[src/rtl/demux_pkg.sv]
// Shared constants for the 16-bit serial capture block: default select width,
// word-width derivation and the capture FSM state encoding.
package demux_pkg;

    localparam int SEL_W_DEF = 4;

    localparam logic ST_IDLE    = 1'b0;
    localparam logic ST_CAPTURE = 1'b1;

    function automatic int out_width(input int sel_w);
        return 1 << sel_w;
    endfunction

    localparam int OUT_W_DEF = out_width(SEL_W_DEF);

endpackage

[src/rtl/demux1to4.sv]
// Combinational 1:4 one-hot decoder with enable; building block of the
// shadow-register write-enable tree.
module demux1to4 (
    input  logic       en,
    input  logic [1:0] s,
    output logic [3:0] y
);

    always_comb begin
        y = 4'b0000;
        if (en) begin
            y[s] = 1'b1;
        end
    end

endmodule

[src/rtl/demux16_capture.sv]
// Serial-to-parallel capture: steers an accepted 1-bit stream into a shadow
// word indexed by a select counter, then publishes the word with a 1-cycle pulse.
module demux16_capture
    import demux_pkg::*;
#(
    parameter int SEL_W     = SEL_W_DEF,
    parameter bit MSB_FIRST = 1'b0
) (
    input  logic                      clk,
    input  logic                      rst_n,
    input  logic                      start,
    input  logic                      abort,
    input  logic                      din,
    input  logic                      din_valid,
    output logic                      busy,
    output logic [SEL_W-1:0]          sel,
    output logic [(1 << SEL_W)-1:0]   dout,
    output logic                      dout_valid
);

    // state | meaning
    // IDLE    | waiting for start; dout holds the last completed word
    // CAPTURE | accepting din on din_valid into shadow[pos(sel)]

    localparam int OUT_W = 1 << SEL_W;

    logic             state_q, state_d;
    logic [SEL_W-1:0] sel_q, sel_d;
    logic [OUT_W-1:0] shadow_q, shadow_d;
    logic [OUT_W-1:0] dout_q, dout_d;
    logic             dout_valid_q, dout_valid_d;
    logic             busy_q;

    logic             accept;
    logic [SEL_W-1:0] pos;
    logic [OUT_W-1:0] we;

    assign accept = (state_q == ST_CAPTURE) && din_valid && !abort;
    // OUT_W-1-sel is the bitwise complement of sel for a power-of-two width.
    assign pos    = MSB_FIRST ? ~sel_q : sel_q;

    generate
        if (SEL_W == 4) begin : g_tree
            logic [3:0] grp_en;

            demux1to4 u_grp (
                .en (accept),
                .s  (pos[3:2]),
                .y  (grp_en)
            );

            for (genvar g = 0; g < 4; g++) begin : g_leaf
                demux1to4 u_leaf (
                    .en (grp_en[g]),
                    .s  (pos[1:0]),
                    .y  (we[g*4 +: 4])
                );
            end
        end else begin : g_flat
            assign we = accept ? (OUT_W'(1) << pos) : '0;
        end
    endgenerate

    always_comb begin
        state_d      = state_q;
        sel_d        = sel_q;
        shadow_d     = shadow_q;
        dout_d       = dout_q;
        dout_valid_d = 1'b0;

        for (int i = 0; i < OUT_W; i++) begin
            if (we[i]) begin
                shadow_d[i] = din;
            end
        end

        if (state_q == ST_IDLE) begin
            if (start) begin
                state_d = ST_CAPTURE;
                sel_d   = '0;
            end
        end else begin
            if (abort) begin
                state_d = ST_IDLE;
                sel_d   = '0;
            end else if (din_valid) begin
                sel_d = sel_q + 1'b1;
                if (sel_q == '1) begin
                    state_d      = ST_IDLE;
                    dout_d       = shadow_d;
                    dout_valid_d = 1'b1;
                end
            end
        end
    end

    always_ff @(posedge clk) begin
        if (!rst_n) begin
            state_q      <= ST_IDLE;
            sel_q        <= '0;
            shadow_q     <= '0;
            dout_q       <= '0;
            dout_valid_q <= 1'b0;
            busy_q       <= 1'b0;
        end else begin
            state_q      <= state_d;
            sel_q        <= sel_d;
            shadow_q     <= shadow_d;
            dout_q       <= dout_d;
            dout_valid_q <= dout_valid_d;
            busy_q       <= (state_d == ST_CAPTURE);
        end
    end

    assign busy       = busy_q;
    assign sel        = sel_q;
    assign dout       = dout_q;
    assign dout_valid = dout_valid_q;

endmodule

[config.mk]
export PLATFORM = ihp-sg13g2
export DESIGN_NAME = demux16_capture
export DESIGN_NICKNAME = d
export VERILOG_FILES = /design/src/rtl/demux_pkg.sv /design/src/rtl/demux1to4.sv /design/src/rtl/demux16_capture.sv
export SDC_FILE = /design/constraint.sdc
export NUM_CORES = 1
export LEC_CHECK = 0
export BUFFER_PORTS_ARGS = -buffer_cell sg13g2_buf_2
export CAP_MARGIN = 25
export CORE_MARGIN = 18
export CORE_UTILIZATION = 33
export CTS_BUF_LIST = sg13g2_buf_4
export CTS_CLUSTER_SIZE = 7
export DETAILED_ROUTE_END_ITERATION = 8
export GPL_TIMING_DRIVEN = 0
export PLACE_DENSITY = 0.6
export SYNTH_ARGS = -nofsm -noshare
export SYNTH_HDL_FRONTEND = slang
export SYNTH_SLANG_ARGS = --single-unit
export TNS_END_PERCENT = 5
[constraint.sdc]
create_clock -name clk -period 1.7 [get_ports clk]
set_input_delay 0.17 -clock clk [delete_from_list [all_inputs] [get_ports clk]]
set_output_delay 0.17 -clock clk [all_outputs]
set_load 0.05 [all_outputs]
# After elaboration in Yosys (flattened, before gate mapping)
# Cells that the tools add are included.
# totals
reg_bits	38
output_inout_bits	22
wordCells	60
# classes
add_sub_neg	1
order_cmp	4
n_eq_ne	2
mux	35
bitwise	4
n_reduce_logical	9
# op_table
cell	n
$mux 4	9
$mux 1	24
$lt 2x3->1 const B	2
$add 4x1->4 const B	1
$demux 1 s2	2
$eq 4x4->1 const B	1
$ge 2x1->1 const B	2
$logic_and 1x1->1	4
$not 1->1	4
$reduce_and 4->1	1
$reduce_or 4->1	1
$ne 3x3->1 const B	1
$reduce_and 2->1	1
$reduce_bool 2->1	1
$logic_not 1->1	1

# Depth between registers and ports, before layout
# Gate-level depths: netlist (run 1).
# logic_depth
ltp_word	7
mapped_depth	6
mapped_depth_nobuf	3

# Cells and area by module
# A second synthesis (run 1) with hierarchy kept.
# unflattened
hier_cells	195
area_unflattened_um2	3498.2
# by_module_without_submodules
module	instances	cells_each	area_per_inst_um2	seq_area_each_um2
demux16_capture	1	161	3102.6	1861.6
demux1to4 at g_tree.g_leaf[0].u_leaf ...	4	7	83.5	0.0
demux1to4 at g_tree.u_grp	1	6	61.7	0.0

# Least setup slack after synthesis (run 1)
# Ideal clock, no wire load.
# synth_timing
path_kind	reg2reg
startpoint	register sel_q[1], in the netlist sel[1]
endpoint	register dout_q[1], in the netlist dout[1]
t_arrival_ns	1.036
slack_ns	0.543
path_stages_with_launch	7
n_path_buf	3
path_cell_list	dfrbpq_1 > buf_8 > nand3_1 > nor3_2 > buf_8 > buf_16 > mux2_1
# synth_between
elab_chain_cells	6
word_cells_on_any_way	9
classes_between	order compare (2); eq/ne (1); mux (4); reduce/logical (2)
# synth_lines
item	line	source
start, declared	demux16_capture.sv:28	logic [SEL_W-1:0] sel_q, sel_d;
start signal, assigned	demux16_capture.sv:107	sel_q <= sel_d;
$lt 2x3->1 (not written as such) / $ge 2x1->1 (equally long branches)	demux1to4.sv:12	y[s] = 1'b1;
$logic_and 1x1->1 (not written as such)	demux1to4.sv:12	
$mux 1 (not written as such)	demux1to4.sv:12	
$demux 1 s2	demux1to4.sv:12	
$mux 4	demux1to4.sv:11	if (en) begin
$mux 1	demux16_capture.sv:72	if (we[i]) begin
end signal, assigned	demux16_capture.sv:109	dout_q <= dout_d;
end, declared	demux16_capture.sv:30	logic [OUT_W-1:0] dout_q, dout_d;
# Several ways; a longest one is shown, not always the timed one.
# A chain may end at the register's enable or synchronous reset.

# Final worst setup path (run 1)
# layout_timing
startpoint	register sel_q[1], in the netlist sel[1]
endpoint	register dout_q[5], in the netlist dout[5]
# Same word-level chain as after synthesis.

==> impl_metrics.tcl, run 1 <==
set metrics [dict create \
    worst-path-max-fanout 8 \
    cpMaxStageDelayCell "mux2_1" \
    whs_ps 172 \
    chipHeight_um 138 \
    drc 0 \
    core_area_mm2 0.00995 \
    cts_sinks 37 \
    worstPathArrival_ps 1540 \
    hp-class "primary input to flop" \
    drv_slew 0 \
    yosysSeqAreaShare_pct 53.1 \
    antenna_found_initial 0 \
    critPathMaxStageDelay_ps 210 \
    required_ps 1810 \
    grt.total_usage_pct 4.35 \
    overflow 0 \
    drt-wirelength-per-cell_um 21.6 \
    drv_fanout 0 \
    finalHoldViolCount 0 \
    setup_viol 0 \
    tightest_slew_ps 221 \
    wl_mm 5.53 \
    cts_root_buf "buf_4" \
    cts_max_path_buffers 2 \
    syn_inst 171 \
    ys_ff_latch 37 \
    post_drt_via_cell_ratio 5.14 \
    firstDrtPassIters 4 \
    dieArea_mm2 0.0190 \
    fin_nets 261 \
    ant_nets 0 \
    p_per_area_mw_per_mm2 400 \
    ir_drop_mv 1.96 \
    period_share_pct 84.4 \
    start_util_pct 34.3 \
    fin_setup_tns_ps 0 \
    cts_made_buffers 9 \
    drive_gt1_share_pct 17.6 \
    cp-start-kind "flop" \
    crit_buf_inv 5 \
    drv_cap 0 \
    cts_tree "built" \
    ys_types 28 \
    ios 28 \
    cts-hold-fix-buffers 0 \
    status "finished clean" \
    fin_util_pct 41.6 \
    postCtsSetupBuffers 0 \
    vias 1316 \
    gp_congestion 0.484 \
    drt_iter0_markers 46 \
    rsz0062_at_grt "no" \
    worstSetupPathType "flop to flop" \
    io_buffers 26 \
    cp-end-kind "flop" \
    clkLatencyLatePin_ps 230 \
    num_antenna_cells 0 \
    row_count 26 \
    first_global_vias 1491 \
    path_cells "buf_8 -> buf_1 -> nand3_1 -> nor3_2 -> buf_8 -> buf_16 -> buf_1 -> mux2_1" \
    nFillCells 634 \
    ctsResizeCount 0 \
    max_freq_mhz 697 \
    n_tap_cell 0 \
    grt_pass1_wl_mm 9.00 \
    path_clk_slew_ps 40 \
    skew_ps 4.53 \
    hpwlAfterDp_mm 4.31 \
    avgSynthCellArea_um2 20.0 \
    max-slew-margin-rel_pct 91.2 \
    area_growth_pct 21.2 \
    synth.cell_area_mm2 0.00341 \
    leakagePower_uw 0.380 \
    grt_max_degree 9 \
    htreeDepth 3 \
    path_delay_family "buffers and inverters" \
    die_width_um 138 \
    yosys_warnings 1 \
    period_needed_ps 1430 \
]
## layer usage
metal	up-vias	wire length (um)	GRT usage (%)
Metal1	759	-	-
Metal2	547	2890	10.2
Metal3	10	2620	7.54
Metal5	-	0	0
Metal4	0	23	0
## synthesized netlist by cell type
| library cell | number | area (um^2) |
|---|---|---|
| nor2b_2 | 1 | 12.7 |
| or2_1 | 1 | 9.07 |
| buf_4 | 1 | 14.5 |
| and2_1 | 35 | 318 |
| inv_1 | 4 | 21.8 |
| tiehi | 1 | 7.26 |
| o21ai_1 | 1 | 9.07 |
| nor3_1 | 5 | 45.4 |
| and3_1 | 1 | 12.7 |
| a22oi_1 | 1 | 10.8 |
| mux2_1 | 31 | 562 |
| nor2b_1 | 2 | 18.1 |
| buf_1 | 7 | 50.8 |
| a21oi_1 | 3 | 27.2 |
| nor4_1 | 8 | 87.1 |
| dfrbpq_1 | 37 | 1810 |
| nand4_1 | 7 | 76.2 |
| nor2_1 | 2 | 14.5 |
| a221oi_1 | 1 | 14.5 |
| nand3b_1 | 1 | 12.7 |
| nand2_1 | 3 | 21.8 |
| or4_1 | 1 | 14.5 |
| nand2b_1 | 4 | 36.3 |
| buf_8 | 3 | 70.8 |
| buf_16 | 1 | 45.4 |
| nor3_2 | 1 | 16.3 |
| buf_2 | 3 | 27.2 |
| nand3_1 | 5 | 45.4 |
## area by class of cell
| cell class | instances | area (um^2) | area share (%) |
|---|---|---|---|
| plain buffers | 15 | 209 | 5.04 |
| inverters | 4 | 21.8 | 0.526 |
| tie cells | 37 | 269 | 6.49 |
| multi-input cells | 114 | 1360 | 33.0 |
| repair buffers | 37 | 316 | 7.63 |
| clock buffers | 9 | 131 | 3.16 |
| flip-flops and latches | 37 | 1810 | 43.8 |
| clock inverters | 3 | 16.3 | 0.395 |
## metrics by stage
| stage | instance area, um^2 | power (uW) | setup slack [ps] | cells |
|---|---|---|---|---|
| final | 4140 | 1660 | 265 | 256 |
| after global routing | 4140 | 1720 | 154 | 256 |
| after floorplan | 3680 | 1250 | 543 | 207 |
| after detailed placement | 3990 | 1270 | 243 | 244 |
| after CTS | 4140 | 1670 | 230 | 256 |
| after global placement | 3910 | 1270 | 595 | 233 |
## logic make-up (layout without fill, tap and decap cells)
family                 Yosys count  after routing  share of synthesized area (%)
AO/OA/AOI/OAI                    6              6                           1.81
buffers and inverters           19             68                           6.75
flip-flops                      37             37                           53.1
multiplexers                    31             31                           16.5
other                            1             37                          0.213
AND/OR/NAND/NOR                 77             77                           21.7
## worst paths after layout
kind                   from       to  slack, ps  cells past startpoint
setup / recovery     sel[1]  dout[5]        270                      8
hold reg to reg     dout[2]  dout[2]        380                      2
setup reg to reg     sel[1]  dout[5]        270                      8
hold / removal    din_valid   sel[1]        170                      3
## state kept, by name (all words and copies together) (netlist names)
name	count
dout	16
shadow_q	15
sel	4
busy	1
dout_valid	1
## power by group
group | switching (uW) | total, uW | internal (uW)
Sequential | 3.06 | 1180 | 1180
Clock | 199 | 399 | 199
Combinational | 50.1 | 72.2 | 22.1
Total | 253 | 1660 | 1400
## worst min-delay path, delay by kind of cell
kind	cells	cell delay [ps]
AO/OA/AOI/OAI	1	50
AND/OR/NAND/NOR	1	50
buffers and inverters	1	90
## layout by cell type, fill, tap and decap left out
master / count
buf_8: 3
nor2b_1: 2
a22oi_1: 1
nor2b_2: 1
nand2_1: 3
a21oi_1: 3
tiehi: 37
and2_1: 35
nor3_2: 1
nand2b_1: 4
dfrbpq_1: 37
nand4_1: 7
nand3b_1: 1
mux2_1: 31
nand3_1: 5
a221oi_1: 1
buf_16: 1
nor4_1: 8
and3_1: 1
nor3_1: 5
or2_1: 1
buf_1: 18
buf_4: 10
buf_2: 29
or4_1: 1
inv_1: 7
o21ai_1: 1
nor2_1: 2
Power figures use the tool's default switching activity.
==> run 2, diff against run 1 <==
--- a/config.mk
+++ b/config.mk
@@ -5,6 +5,7 @@
 export SDC_FILE = /design/constraint.sdc
 export NUM_CORES = 1
 export LEC_CHECK = 0
+export ABC_AREA = 1
 export BUFFER_PORTS_ARGS = -buffer_cell sg13g2_buf_2
 export CAP_MARGIN = 25
 export CORE_MARGIN = 18
@@ -13,7 +14,7 @@
 export CTS_CLUSTER_SIZE = 7
 export DETAILED_ROUTE_END_ITERATION = 8
 export GPL_TIMING_DRIVEN = 0
-export PLACE_DENSITY = 0.6
+export PLACE_DENSITY = 0.63
 export SYNTH_ARGS = -nofsm -noshare
 export SYNTH_HDL_FRONTEND = slang
 export SYNTH_SLANG_ARGS = --single-unit
==> constraint.sdc (replaced) <==
create_clock -name clk -period 1.2 [get_ports clk]
set_input_delay 0.12 -clock clk [delete_from_list [all_inputs] [get_ports clk]]
set_output_delay 0.12 -clock clk [all_outputs]
set_load 0.05 [all_outputs]
==> run 2 against run 1 <==
Final area down 4.6%. Clock skew up 1.6 ps. Sequential power up 42%. Area after synthesis down 8.0%. Critical path type unchanged.
==> impl_metrics.tcl, run 2 <==
set metrics [dict create \
    status "finished clean" \
    post_drt_via_cell_ratio 4.89 \
    layout_common_cells "37 x tiehi, 35 x dfrbpq_1, 29 x a21oi_1, 28 x nor2_1, 28 x buf_2" \
    drc 0 \
    ant_nets 0 \
    p_int_uw 1980 \
    ys_ff_latch 37 \
    clkLatencyLatePin_ps 230 \
    gp_congestion 0.465 \
    required_ps 1300 \
    synth.cell_area_mm2 0.00314 \
    cts_max_path_buffers 2 \
    power_uw 2330 \
    drv_cap 0 \
    drt-wirelength-per-cell_um 19.4 \
    worst-path-max-fanout 8 \
    cts_tree "built" \
    dr_wl_metal4_um 178 \
    cp-start-kind "flop" \
    first_global_vias 1507 \
    drv_fanout 0 \
    hp-class "primary input to flop" \
    die_width_um 134 \
    setup_viol 0 \
    fin_util_pct 43.1 \
    grt.total_usage_pct 4.80 \
    period_needed_ps 1080 \
    whs_ps 76.7 \
    chipHeight_um 134 \
    worstPathArrival_ps 1180 \
    hpwlAfterDp_mm 4.34 \
    syn_inst 198 \
    power_frac_clock_pct 23.7 \
    crit_path_start "sel[1]" \
    grt_pass1_wl_mm 9.12 \
    synth_commonest_cells "37 x dfrbpq_1, 29 x a21oi_1, 29 x nor2_1, 26 x nand2_1, 19 x o21ai_1" \
    pwr-share-comb_pct 4.3 \
    cts_root_buf "buf_4" \
    antenna_found_initial 0 \
    n_tap_cell 0 \
    grt_max_degree 9 \
    cts_sinks 37 \
    layout_commonest_cell "tiehi" \
    yosys_warnings 1 \
    wl_metal3_mm 2.44 \
    seqPwrFrac_pct 72.0 \
    p_per_area_mw_per_mm2 591 \
    num_antenna_cells 0 \
    overflow 0 \
    ir_drop_mv 3.55 \
    leakagePower_uw 0.338 \
    yosysMostFrequentCell "dfrbpq_1" \
    core_area_mm2 0.00916 \
    skew_ps 6.12 \
    vias 1413 \
    drt_iter0_markers 55 \
    finalHoldViolCount 0 \
    worstReg2RegStart "sel[1]" \
    ios 28 \
    drv_slew 0 \
    wl_metal2_mm 2.97 \
    max-slew-margin-rel_pct 87.7 \
    fin_nets 294 \
    final_cell_area_mm2 0.00395 \
    synthTopCellsByArea "dfrbpq_1 58%, a21oi_1 8.4%, nor2_1 6.7%, nand2_1 6.0%, o21ai_1 5.5%" \
    synth_ff_type "dfrbpq_1" \
    avgSynthCellArea_um2 15.9 \
    drive_gt1_share_pct 18.3 \
    wl_mm 5.59 \
    switching_share_pct 15.0 \
    yosysSeqAreaShare_pct 57.7 \
    holdCritStartpoint "rst_n" \
    path_clk_slew_ps 40 \
    max_freq_mhz 925 \
    cts_made_buffers 9 \
    row_count 25 \
    p_sw_uw 349 \
    period_share_pct 90.1 \
    synth.top_cell.area_share_pct 57.7 \
    ys_types 19 \
    largest_reg_flops 16 \
    area_growth_pct 25.6 \
    synth.largest_area_cell "dfrbpq_1" \
    dpl_cell_area_mm2 0.00370 \
    htreeDepth 3 \
    dieArea_mm2 0.0178 \
    tightest_slew_ps 308 \
    start_util_pct 34.3 \
    firstDrtPassIters 4 \
    cp-end-kind "flop" \
    worstSetupPathType "flop to flop" \
    io_buffers 26 \
]
[run 2: cell count changes in the layout (fill, tap and decap cells not counted), sizes merged, moves of 4 or more]
| cell | before | now |
|---|---|---|
| mux2 | 31 | 0 |
| nand2b | 4 | 0 |
| inv | 7 | 23 |
| nor2 | 2 | 30 |
| and2 | 35 | 0 |
| nand4 | 7 | 0 |
| a21oi | 3 | 29 |
| nand2 | 3 | 29 |
| nand3 | 5 | 15 |
| o21ai | 1 | 19 |
| nor4 | 8 | 0 |
[run 2: path summary, 6_finish.rpt]
path / slack (ps) / cells after the start / end
max: 120 / 10 / dout[13]
min: 80 / 3 / dout[10]
max reg2reg: 120 / 10 / dout[13]
min reg2reg: 310 / 2 / dout[15]
[run 2: layout make-up]
| type | instances | area, um^2 |
|---|---|---|
| plain buffers | 8 | 92.5 |
| inverters | 20 | 123 |
| clock inverters | 3 | 16.3 |
| flip-flops and latches | 37 | 1820 |
| repair buffers | 43 | 383 |
| clock buffers | 9 | 131 |
| multi-input cells | 132 | 1120 |
| tie cells | 37 | 269 |
| fillers | 581 | 5220 |
[run 2: per-layer routing]
layer	up-vias	share of wire, %	track usage, %
Metal4	0	3.2	0.531
Metal1	824	-	-
Metal5	-	0	0
Metal2	569	53	11.4
Metal3	20	44	7.76
[run 2: kinds of logic after synthesis]
kind of cell / share of synthesized area, %
and+or+nand+nor: 20.8
buffers and inverters: 6.70
AOI/OAI and AO/OA: 14.5
DFF: 57.7
other: 0.231
[run 2: timing repair]
| item | in CTS | in global routing |
|---|---|---|
| gates cloned | 0 | 0 |
| hold buffers | 0 | 0 |
| setup endpoints to repair | 13 | 26 |
| endpoints found under the hold margin | 0 | 0 |
| gates resized for setup | 7 | 3 |
| setup buffers | 0 | 9 |
| pin swaps | 1 | 2 |
[run 2: critical path: stages, from the launching register on]
cell and delay (ps):
dfrbpq_2 210, nand2_2 80, inv_4 50, nand2_2 70, nor2_2 80, nand2_2 80, inv_4 50, buf_8 80
buf_4 120, o21ai_1 70, a21oi_1 70
[run 2: power groups by stage]
stage | clock network [uW] | registers [uW] | logic, uW
floorplan | 0 | 1710 | 50.1
global placement | 0 | 1700 | 85.7
detailed placement | 0 | 1700 | 91.1
CTS | 575 | 1680 | 91.6
global route | 619 | 1680 | 113
finish | 554 | 1680 | 99.3
[run 2: metrics by stage]
stage	setup TNS (ps)	instances	setup WS [ps]
after floorplan	0	234	76.1
after global placement	0	260	84.4
after detailed placement	-1620	268	-151
after CTS	0	280	2.71
after global routing	-13.4	289	-13.4
final	0	289	119
==> run 3, diff against run 2 <==
--- a/config.mk
+++ b/config.mk
@@ -14,7 +14,7 @@
 export CTS_CLUSTER_SIZE = 7
 export DETAILED_ROUTE_END_ITERATION = 8
 export GPL_TIMING_DRIVEN = 0
-export PLACE_DENSITY = 0.63
+export PLACE_DENSITY = 0.65
 export SYNTH_ARGS = -nofsm -noshare
 export SYNTH_HDL_FRONTEND = slang
 export SYNTH_SLANG_ARGS = --single-unit
==> run 3 against run 2 <==
Clock skew about the same. Worst hold slack got worse by 0.85 ps. Final cell count decreased by 1.0%. First-iteration DRC count increased by 7.3%. Register-to-register slack got worse by 30 ps. Combinational power decreased by 3.4%. Maximum frequency decreased by 2.7%. Largest power group unchanged. Critical path depth unchanged. Sequential power about the same.
==> impl_metrics.tcl, run 3 (synthesis gave the netlist of run 2 again) <==
set metrics [dict create \
    status "finished clean" \
    p_per_area_mw_per_mm2 596 \
    rsz0062_at_grt "no" \
    cts_made_buffers 9 \
    max_freq_mhz 899 \
    drc 0 \
    n_tap_cell 0 \
    switching_share_pct 15.2 \
    ir_drop_mv 6.65 \
    ios 28 \
    hp-class "primary input to flop" \
    drt-wirelength-per-cell_um 20.1 \
    chipHeight_um 134 \
    p_sw_uw 356 \
    p_int_uw 1980 \
    final_cell_area_mm2 0.00392 \
    firstDrtPassIters 4 \
    post_drt_via_cell_ratio 5.10 \
    path_clk_slew_ps 40 \
    required_ps 1300 \
    multiInputGateArea_mm2 0.00112 \
    cp-end-kind "flop" \
    finalNonFillerCells 286 \
    pwr-share-comb_pct 4.1 \
    die_width_um 134 \
    clkLatencyLatePin_ps 230 \
    power_uw 2340 \
    drt_iter0_markers 59 \
    start_util_pct 34.3 \
    place_ws_ps -107 \
    drive_gt1_share_pct 18.5 \
    area_growth_pct 24.8 \
    cts-hold-fix-buffers 0 \
    power_frac_clock_pct 24.1 \
    overflow 0 \
    htreeDepth 3 \
    gp_congestion 0.466 \
    io_buffers 26 \
    seq_area_mm2 0.00182 \
    setup_viol 0 \
    skew_ps 6.17 \
    fin_nets 291 \
    seqPwrFrac_pct 71.8 \
    cts_tree "built" \
    num_antenna_cells 0 \
    post-place-cells 268 \
    vias 1459 \
    grt.total_usage_pct 4.83 \
    dieArea_mm2 0.0178 \
    cts_root_buf "buf_4" \
    cts_sinks 37 \
    worstSetupPathType "flop to flop" \
    cts_max_path_buffers 2 \
    nFillCells 588 \
    layout_common_cells "37 x tiehi, 35 x dfrbpq_1, 28 x nor2_1, 28 x a21oi_1, 28 x buf_2" \
    drv_slew 0 \
    antenna_found_initial 0 \
    layout_commonest_cell "tiehi" \
    grt_pass1_wl_mm 9.10 \
    period_needed_ps 1110 \
    hpwlAfterDp_mm 4.47 \
    period_share_pct 92.7 \
    worstPathArrival_ps 1210 \
    dpl_cell_area_mm2 0.00370 \
    timing.final.ws_setup_ps 88.2 \
    first_global_vias 1434 \
    wl_mm 5.75 \
    grt_max_degree 9 \
    ant_nets 0 \
    cp-start-kind "flop" \
    largest_reg_flops 16 \
    core_area_mm2 0.00916 \
    max-slew-margin-rel_pct 88.9 \
    finalHoldViolCount 0 \
    worst-path-max-fanout 8 \
    tightest_slew_ps 278 \
    row_count 25 \
    leakagePower_uw 0.339 \
    drv_fanout 0 \
    drv_cap 0 \
]
[run 3: cell count changes in the layout (fill, tap and decap cells not counted), sizes merged]
cell,previous run,this run
buf,60,57
[run 3: power by group through the flow]
| stage | Clock (uW) | Sequential [uW] | Combinational [uW] |
|---|---|---|---|
| floorplan | 0 | 1710 | 50.1 |
| global placement | 0 | 1700 | 84.7 |
| detailed placement | 0 | 1700 | 89.1 |
| CTS | 588 | 1680 | 90.2 |
| global route | 647 | 1680 | 107 |
| finish | 562 | 1680 | 95.9 |
[run 3: layout make-up]
class | instances | area share [%]
timing repair buffer | 40 | 9.02
buffer | 8 | 2.36
multi-input combinational | 132 | 28.6
sequential | 37 | 46.3
inverter | 20 | 3.15
tie | 37 | 6.85
clock buffer | 9 | 3.33
clock inverter | 3 | 0.416
[run 3: through the flow]
step / hold WS [ps] / setup TNS [ps] / utilization [%]
global route: 62.5 / 0 / 42.8
floorplan: 230 / 0 / -
detailed placement: 300 / -1250 / 40.4
global placement: 297 / 0 / 39.7
finish: 75.9 / 0 / 42.8
CTS: 69.4 / 0 / 42.3
[run 3: critical path: stages (launching register included)]
cell and delay (ps):
dfrbpq_2 220, nand2_2 80, inv_4 50, nand2_2 70, nor2_2 80, nand2_2 90
inv_4 50, buf_8 80, buf_4 110, o21ai_1 80, a21oi_2 80
[run 3: final timing paths]
kind             from       end  slack (ps)  cells after the start
min reg2reg  dout[15]  dout[15]         310                      2
min             rst_n  dout[11]          80                      3
max reg2reg    sel[1]   dout[7]          90                     10
max            sel[1]   dout[7]          90                     10
[run 3: what timing repair did]
item | in CTS | in global routing
cloned | 0 | 0
setup buffers | 2 | 4
resized for setup | 6 | 5
pin swaps | 1 | 0
setup endpoints to repair | 14 | 13
[run 3: routing by layer]
layer   global-route usage (%)  wire [um]
Metal2                    12.4       3030
Metal3                    7.52       2580
Metal4                       0        143
Metal5                       0          0
